`config.mk`:
```
export PLATFORM = asap7
export DESIGN_NAME = nand_logic_sweeper_flat
export DESIGN_NICKNAME = d
export VERILOG_FILES = /design/src/rtl/nand_logic_sweeper_if.sv /design/src/rtl/nand_logic_sweeper.sv /design/src/flat_wrapper.sv
export SDC_FILE = /design/constraint.sdc
export NUM_CORES = 1
export LEC_CHECK = 0
export BUFFER_PORTS_ARGS = -buffer_cell BUFx4_ASAP7_75t_R
export CORE_MARGIN = 3
export CORE_UTILIZATION = 25
export CORNER = TC
export DETAILED_ROUTE_END_ITERATION = 12
export PLACE_DENSITY_LB_ADDON = 0.08
export SETUP_SLACK_MARGIN = 2.0
export SLEW_MARGIN = 20
export SYNTH_ARGS = -nofsm -noshare
export SYNTH_HDL_FRONTEND = slang
export SYNTH_SLANG_ARGS = --single-unit
```
`constraint.sdc`:
```
# times in ps, capacitances in fF
create_clock -name clk -period 270 [get_ports clk]
set_input_delay 27 -clock clk [delete_from_list [all_inputs] [get_ports clk]]
set_output_delay 27 -clock clk [all_outputs]
set_load 5 [all_outputs]
```
`src/rtl/nand_logic_sweeper_if.sv`:
```
// Handshake bundle for nand_logic_sweeper: start/op in, sweep status,
// current sample and truth table out. master drives start/op; slave is the DUT.
interface nand_logic_sweeper_if #(
  parameter int N_IN = 2
);
  logic              start;
  logic [2:0]        op;
  logic              busy;
  logic              valid;
  logic [N_IN-1:0]   cur_in;
  logic              cur_out;
  logic              done;
  logic              err;
  logic [2**N_IN-1:0] table_out;

  modport master (
    output start, op,
    input  busy, valid, cur_in, cur_out,
    input  done, err, table_out
  );

  modport slave (
    input  start, op,
    output busy, valid, cur_in, cur_out,
    output done, err, table_out
  );
endinterface

```
`src/rtl/nand_logic_sweeper.sv`:
```
// N-input logic evaluator built from 2-input NAND gates; one start sweeps
// all 2**N_IN input vectors, one per clock, streaming results into a table.
// Ports: clk, rst (sync, active-high), bus.slave (start/op in;
// busy/valid/cur_in/cur_out/done/err/table_out out, all registered).
module nand_logic_sweeper #(
  parameter int N_IN = 2
) (
  input logic                 clk,
  input logic                 rst,
  nand_logic_sweeper_if.slave bus
);
  localparam int W = 2**N_IN;
  localparam logic [N_IN-1:0] LAST = '1;

  typedef enum logic [1:0] {
    IDLE,
    SWEEP,
    DONE
  } state_t;

  state_t state, state_nx;

  logic [N_IN-1:0] cnt, cnt_nx;
  logic [2:0]      op_q, op_nx;
  logic [W-1:0]    tbl, tbl_nx;
  logic            err_q, err_nx;
  logic            busy_q, busy_nx;
  logic            valid_q, valid_nx;
  logic [N_IN-1:0] cin_q, cin_nx;
  logic            cout_q, cout_nx;
  logic            done_q, done_nx;

  // NAND datapath on the current count
  logic [N_IN-1:0] x;
  logic [N_IN-1:0] inv;
  logic nand_all, and_all, or_all, nor_all;
  logic xor_all, xnor_all;
  logic res;

  assign x = cnt;

  for (genvar i = 0; i < N_IN; i++) begin : g_inv
    nand u_inv (inv[i], x[i], x[i]);
  end

  // Each stage folds one more input into the AND, the
  // inverted-input AND (for OR/NOR) and the XOR chains.
  for (genvar i = 1; i < N_IN; i++) begin : g_st
    logic a_in, o_in, p_in;
    logic an, ac, onn, oc;
    logic xm, xa, xb, px;

    if (i == 1) begin : g_first
      assign a_in = x[0];
      assign o_in = inv[0];
      assign p_in = x[0];
    end else begin : g_next
      assign a_in = g_st[i-1].ac;
      assign o_in = g_st[i-1].oc;
      assign p_in = g_st[i-1].px;
    end

    nand u_an (an, a_in, x[i]);
    nand u_ac (ac, an, an);
    nand u_on (onn, o_in, inv[i]);
    nand u_oc (oc, onn, onn);
    nand u_xm (xm, p_in, x[i]);
    nand u_xa (xa, p_in, xm);
    nand u_xb (xb, x[i], xm);
    nand u_xo (px, xa, xb);
  end

  assign nand_all = g_st[N_IN-1].an;
  assign and_all  = g_st[N_IN-1].ac;
  assign or_all   = g_st[N_IN-1].onn;
  assign nor_all  = g_st[N_IN-1].oc;
  assign xor_all  = g_st[N_IN-1].px;

  nand u_xn (xnor_all, xor_all, xor_all);

  always_comb begin
    res = 1'b0;
    unique case (1'b1)
      op_q == 3'd0: res = nand_all;
      op_q == 3'd1: res = and_all;
      op_q == 3'd2: res = or_all;
      op_q == 3'd3: res = nor_all;
      op_q == 3'd4: res = xor_all;
      op_q == 3'd5: res = xnor_all;
      default:      res = 1'b0;
    endcase
  end

  // state register
  always_ff @(posedge clk) begin
    if (rst) state <= IDLE;
    else     state <= state_nx;
  end

  // next state
  always_comb begin
    state_nx = state;
    unique case (state)
      IDLE:    if (bus.start) state_nx = SWEEP;
      SWEEP:   if (cnt == LAST) state_nx = DONE;
      DONE:    state_nx = IDLE;
      default: state_nx = IDLE;
    endcase
  end

  // next values of the registered outputs
  always_comb begin
    cnt_nx   = cnt;
    op_nx    = op_q;
    tbl_nx   = tbl;
    err_nx   = err_q;
    busy_nx  = busy_q;
    valid_nx = valid_q;
    cin_nx   = cin_q;
    cout_nx  = cout_q;
    done_nx  = 1'b0;
    unique case (state)
      IDLE: begin
        if (bus.start) begin
          op_nx   = bus.op;
          cnt_nx  = '0;
          tbl_nx  = '0;
          err_nx  = (bus.op > 3'd5);
          busy_nx = 1'b1;
        end
      end
      SWEEP: begin
        tbl_nx[cnt] = res;
        cin_nx      = cnt;
        cout_nx     = res;
        valid_nx    = 1'b1;
        if (cnt == LAST) done_nx = 1'b1;
        else             cnt_nx  = cnt + 1'b1;
      end
      DONE: begin
        valid_nx = 1'b0;
        busy_nx  = 1'b0;
      end
      default: ;
    endcase
  end

  always_ff @(posedge clk) begin
    if (rst) begin
      cnt     <= '0;
      op_q    <= '0;
      tbl     <= '0;
      err_q   <= 1'b0;
      busy_q  <= 1'b0;
      valid_q <= 1'b0;
      cin_q   <= '0;
      cout_q  <= 1'b0;
      done_q  <= 1'b0;
    end else begin
      cnt     <= cnt_nx;
      op_q    <= op_nx;
      tbl     <= tbl_nx;
      err_q   <= err_nx;
      busy_q  <= busy_nx;
      valid_q <= valid_nx;
      cin_q   <= cin_nx;
      cout_q  <= cout_nx;
      done_q  <= done_nx;
    end
  end

  assign bus.busy      = busy_q;
  assign bus.valid     = valid_q;
  assign bus.cur_in    = cin_q;
  assign bus.cur_out   = cout_q;
  assign bus.done      = done_q;
  assign bus.err       = err_q;
  assign bus.table_out = tbl;
endmodule

```
`src/flat_wrapper.sv`:
```
// flat-port wrapper written by rule: the top's interface ports become plain ports
module nand_logic_sweeper_flat 
#(
  parameter int N_IN = 2
)
  (clk, rst, bus_start, bus_op, bus_busy, bus_valid, bus_cur_in, bus_cur_out, bus_done, bus_err, bus_table_out);
  nand_logic_sweeper_if #(.N_IN(N_IN)) bus_i ();
  input logic clk;
  input logic rst;
  input wire logic [$bits(bus_i.start)-1:0] bus_start;
  input wire logic [$bits(bus_i.op)-1:0] bus_op;
  output wire logic [$bits(bus_i.busy)-1:0] bus_busy;
  output wire logic [$bits(bus_i.valid)-1:0] bus_valid;
  output wire logic [$bits(bus_i.cur_in)-1:0] bus_cur_in;
  output wire logic [$bits(bus_i.cur_out)-1:0] bus_cur_out;
  output wire logic [$bits(bus_i.done)-1:0] bus_done;
  output wire logic [$bits(bus_i.err)-1:0] bus_err;
  output wire logic [$bits(bus_i.table_out)-1:0] bus_table_out;
  assign bus_i.start = bus_start;
  assign bus_i.op = bus_op;
  assign bus_busy = bus_i.busy;
  assign bus_valid = bus_i.valid;
  assign bus_cur_in = bus_i.cur_in;
  assign bus_cur_out = bus_i.cur_out;
  assign bus_done = bus_i.done;
  assign bus_err = bus_i.err;
  assign bus_table_out = bus_i.table_out;
  nand_logic_sweeper #(.N_IN(N_IN)) u_core (.clk(clk), .rst(rst), .bus(bus_i));
endmodule
```
==> impl_metrics.yaml, run 1 <==
sta:
  period_needed_ps: 234
  period_share_pct: 86.8
  rsz0062_at_grt: "no"
  slew_violations: 0
  finalClockSkew_ps: 3.58
  finalSetupTns_ps: 0
  finalSetupViolations: 0
  fmaxAchievable_ghz: 4.27
  relSlewSlack_pct: 70.1
  tightest_slew_ps: 95.8
  hold_violations: 0
clock_network:
  path_clk_slew_ps: 32
  clock_latency_ps: 45
  hold_buffers: 0
  clkSinkCount: 18
  cts.repair.resized: 0
  clk_path_buf_depth: 2
  post-cts-setup-buffers: 0
  ctsHtreeMaxLevel: 1
  cts_buffers: 3
  clockRootBuffer: "BUFx2"
  cts_tree: "done"
finish:
  final_util_pct: 32.8
  layout-drive-gt1-share_pct: 35.0
  fin_nets: 125
  syn_to_final_growth_pct: 23.8
  fillCellCount: 239
  n_antenna_cell: 0
synthesis:
  synth_ff_type: "DFFHQNx1"
  synth_comb_area_leader: "simple AND/OR/NAND/NOR gates"
  synth_fp_nets: 107
  synth_top_area_share_pct: 41.8
  yosys.area_share.simple_pct: 27.7
  synth_cell_type_count: 23
  synth_seq_area_share_pct: 41.8
  yosys_warnings: 1
  async_flop_share_pct: 0
  synth_common_cells: "18 x DFFHQNx1, 18 x INVx1, 10 x AND3x1"
  synth_area_um2: 12.6
  synth_compound_area_share_pct: 19.6
  syn_inst: 101
  yosysTopAreaCell: "DFFHQNx1"
  synthXorXnorAreaFrac_pct: 0
  synth.ff_latch_count: 18
  synth_area_per_cell_um2: 0.124
  ys_top_cells_by_area: "DFFHQNx1 42%, AND3x1 7.0%, OA21x2 6.5%, INVx1 6.3%, NAND2x1 4.9%"
  yosys.area_share.adder_pct: 0
outcome:
  status: "completed"
global_route:
  grt_pass1_wl_um: 430
  gr-total-overflow: 0
  grt_max_degree: 15
  grt_pass1_vias: 844
  grt_usage_pct: 2.05
place:
  port-buffer-count: 16
  dp_hpwl_um: 222
  gp_congestion: 0.476
critical_path:
  cp_max_fo: 7
  start_kind: "flop"
  crit_arrival_ps: 268
  critical_path_class: "flop to flop"
  critPathCaptureType: "flop"
  worst-endpoint-required_ps: 304
die:
  dieArea_um2: 171
  fp-row-count: 25
  die_y_um: 13.1
  initial_core_util_pct: 26.5
  die_w_um: 13.1
  coreArea_um2: 47.4
  ios: 17
routing:
  m3_length_um: 123
  vias: 902
  via_per_inst: 5.40
  first_pass_iters: 2
  ant_nets: 0
  drc_errors: 0
  wl_um: 282
  first_iter_violations: 12
  wl_per_cell_um: 1.69
  drt-m2-wl_um: 110
  m4_length_um: 28
  highest_layer: "M5"
pwr:
  p_leak_nw: 13.5
  ir_worst_vdd_uv: 1720
  swShare_pct: 29.3
  powerDensity_nw_per_um2: 10100
  p_int_mw: 0.112
  p_sw_mw: 0.0462
  p_comb_share_pct: 21.4
  p_clk_share_pct: 22.9
  p_seq_share_pct: 55.7
run:
  cap_violations: 0
hold_path:
  hp-class: "input pin to flop"
==> path summary, 6_finish.rpt <==
| kind | startpoint | to | slack, ps | cells past startpoint |
|---|---|---|---|---|
| worst min register to register | u_core.bus.cur_in[0]$_SDFFE_PP0P_ | u_core.bus.cur_in[0]$_SDFFE_PP0P_ | 58 | 1 |
| worst max register to register | u_core.state[0]$_SDFFE_PP0P_ | u_core.bus.table_out[2]$_SDFFE_PP0P_ | 36 | 4 |
| worst max-delay path | u_core.state[0]$_SDFFE_PP0P_ | u_core.bus.table_out[2]$_SDFFE_PP0P_ | 36 | 4 |
| worst min-delay path | rst | u_core.cnt[1]$_SDFFE_PP0P_ | 6 | 2 |
==> cells in the final DEF, fill, tap and decap left out <==
master,n
INVx1,18
DFFHQNx1,18
BUFx4,16
AND3x1,10
OA21x2,8
NAND2x1,7
NOR2x1,5
OR3x1,5
AO32x1,5
AO21x1,3
OA211x2,3
AND2x2,3
BUFx2,3
OR4x2,2
BUFx3,2
INVx4,1
NOR2x2,1
OR4x1,1
NAND3x1,1
AND4x1,1
OR2x4,1
AOI21x1,1
AOI211x1,1
AO221x2,1
==> critical path, stage by stage (launching register included) <==
cell	delay (ps)
DFFHQNx1	78
INVx1	38
AND3x1	53
AND3x1	30
AO32x1	24
==> cells by family after synthesis <==
logic type,after synthesis
and+or+nand+nor,37
AOI/OAI and AO/OA,22
DFF,18
buffers and inverters,24
==> sequential cells by signal, indices dropped and copies added (netlist names) <==
| name | count |
|---|---|
| u_core.bus.busy | 1 |
| u_core.op_q | 3 |
| u_core.bus.cur_in | 2 |
| u_core.bus.done | 1 |
| u_core.bus.cur_out | 1 |
| u_core.bus.table_out | 4 |
| u_core.state | 2 |
| u_core.cnt | 2 |
| u_core.bus.err | 1 |
| u_core.bus.valid | 1 |
==> final cells by class <==
type / instances / area, um^2 / area share [%]
Inverter: 19 / 0.875 / 5.62
Timing Repair Buffer: 18 / 1.81 / 11.6
Sequential cell: 18 / 5.25 / 33.7
Clock buffer: 3 / 0.219 / 1.41
Tap cell: 50 / 1.46 / 9.37
Multi-Input combinational cell: 59 / 5.95 / 38.2
==> through the flow <==
step	cell area [um^2]	cells	hold slack (ps)	worst slack [ps]	power, mW
after global routing	15.6	167	3.43	26.2	0.163
after CTS	15.6	167	4.76	33.4	0.159
final	15.6	167	6.06	35.6	0.158
after global placement	15.3	164	59.1	32.8	0.125
after floorplan	12.6	101	46.4	54.5	0.116
after detailed placement	15.3	164	58.8	34.4	0.125
==> metal layers <==
| layer | up-vias | track usage [%] |
|---|---|---|
| M3 | 36 | 3.49 |
| M7 | - | 0 |
| M6 | 0 | 0 |
| M5 | 0 | 1.20 |
| M2 | 479 | 4.20 |
| M4 | 14 | 1.25 |
| M1 | 373 | - |
==> power by group through the flow <==
stage / combinational (mW) / clock [mW] / sequential, mW
2_1_floorplan: 0.0267 / 0 / 0.0897
3_3_place_gp: 0.0340 / 0 / 0.0914
3_5_place_dp: 0.0341 / 0 / 0.0913
4_1_cts: 0.0343 / 0.0368 / 0.0879
5_1_grt: 0.0357 / 0.0389 / 0.0882
6_report: 0.0337 / 0.0362 / 0.0880
Power figures use the tool's default switching activity.
==> inputs of run 2 (changes only) <==
CAP_MARGIN = 20   (was not set)
CORE_UTILIZATION = 54   (was 25)
REMOVE_ABC_BUFFERS = 1   (was not set)
==> impl_metrics.yaml, run 2 (same netlist as run 1, synthesis figures left out) <==
outcome:
  status: "completed"
hold_path:
  hp-class: "input pin to flop"
  hold_depth: 2
clock_network:
  clockRootBuffer: "BUFx2"
  post-cts-setup-buffers: 0
  clkSinkCount: 18
  clk_path_buf_depth: 2
  ctsHtreeMaxLevel: 1
  cts.repair.resized: 0
  path_clk_slew_ps: 31
  hold_buffers: 0
  cts_tree: "done"
  cts_buffers: 3
  clock_latency_ps: 45
finish:
  fin_nets: 124
  syn_to_final_growth_pct: 18.9
  layout_common_cells: "18 x INVx1, 18 x DFFHQNx1, 16 x BUFx4"
  fillCellCount: 117
  n_antenna_cell: 0
  layout-drive-gt1-share_pct: 34.5
  largest_reg_flops: 4
sta:
  relSlewSlack_pct: 71.9
  period_needed_ps: 230
  rsz0062_at_grt: "no"
  fmaxAchievable_ghz: 4.36
  finalClockSkew_ps: 3.96
  slew_violations: 0
  hold_slack_ps: 6.42
  tightest_slew_ps: 90.1
  period_share_pct: 85.0
  finalSetupTns_ps: 0
  hold_violations: 0
  finalSetupViolations: 0
die:
  ios: 17
  coreArea_um2: 20.5
  die_y_um: 10.8
  die_w_um: 10.8
  initial_core_util_pct: 61.2
  fp-row-count: 16
  dieArea_um2: 117
pwr:
  p_sw_mw: 0.0448
  swShare_pct: 28.6
  p_int_mw: 0.112
  p_clk_share_pct: 22.3
  powerDensity_nw_per_um2: 10500
  ir_worst_vdd_uv: 4040
  p_seq_share_pct: 56.2
  p_comb_share_pct: 21.5
  p_leak_nw: 13.3
routing:
  wl_um: 249
  via_per_inst: 6.12
  ant_nets: 0
  drc_errors: 0
  wl_per_cell_um: 1.68
  first_pass_iters: 2
  m3_length_um: 112
  m4_length_um: 34
  first_iter_violations: 15
  drt-m2-wl_um: 87
  vias: 906
critical_path:
  cpPeakStageDelay_ps: 90
  crit_buf_inv: 0
  critical_path_class: "flop to flop"
  crit_arrival_ps: 263
  cp_max_fo: 11
  path_cells: "NAND2x1 > OR3x1 > AND4x1 > AO32x1"
  worst-endpoint-required_ps: 304
  start_kind: "flop"
  reg2reg_depth: 4
  cp_top_family: "simple AND/OR/NAND/NOR gates"
  slowest_stage: "DFFHQNx1"
  critPathCaptureType: "flop"
  path_depth: 4
place:
  dp_hpwl_um: 192
  port-buffer-count: 16
  gp_congestion: 0.470
run:
  cap_violations: 0
global_route:
  grt_max_degree: 15
  grt_pass1_vias: 885
  grt_pass1_wl_um: 397
  gr-total-overflow: 0
  grt_usage_pct: 2.71
run 2: cell count changes in the layout (fill, tap and decap cells not counted):
cell	change
BUFx3	-1
run 2: worst paths after layout:
| check | startpoint | to | slack [ps] |
|---|---|---|---|
| setup / recovery | u_core.cnt[1]$_SDFFE_PP0P_ | u_core.bus.cur_out$_SDFFE_PP0P_ | 40 |
| hold / removal | rst | u_core.bus.done$_SDFF_PP0_ | 6 |
| setup reg to reg | u_core.cnt[1]$_SDFFE_PP0P_ | u_core.bus.cur_out$_SDFFE_PP0P_ | 40 |
| hold reg to reg | u_core.bus.cur_in[0]$_SDFFE_PP0P_ | u_core.bus.cur_in[0]$_SDFFE_PP0P_ | 59 |
run 2: through the flow:
stage	worst slack (ps)	std cells	area, um^2	power, mW	util [%]
after global routing	33.3	148	14.9	0.161	72.8
after detailed placement	40.6	145	14.7	0.125	71.7
after floorplan	53.2	96	12.1	0.114	-
after global placement	46.1	145	14.7	0.125	71.7
after CTS	41.7	148	14.9	0.157	72.8
final	40.4	148	14.9	0.157	72.8
run 2: cell type report:
class	instances	area, um^2	area share (%)
multi-input combinational	59	5.95	39.8
sequential	18	5.25	35.1
inverter	19	0.875	5.85
timing repair buffer	17	1.72	11.5
tap	32	0.933	6.24
clock buffer	3	0.219	1.46
run 2: layer usage:
layer  up-vias  GRT usage, %  share of wire, %
M1         371             -                 -
M2         471          5.37                35
M3          51          4.92                45
M4          13          1.86                14
M5           0          1.16               5.6
M6           0             0                 0
M7           -             0                 0
run 2: worst reg2reg max path, delay by kind of cell (launching register included):
family | cells | stage delay [ps]
simple gates | 3 | 99
flops | 1 | 90
compound gates | 1 | 30
run 2: power by group through the flow:
stage / combinational, mW / clock (mW) / sequential, mW
2_1_floorplan: 0.0236 / 0 / 0.0908
3_3_place_gp: 0.0333 / 0 / 0.0913
3_5_place_dp: 0.0338 / 0 / 0.0913
4_1_cts: 0.0340 / 0.0350 / 0.0880
5_1_grt: 0.0354 / 0.0369 / 0.0883
6_report: 0.0336 / 0.0349 / 0.0880
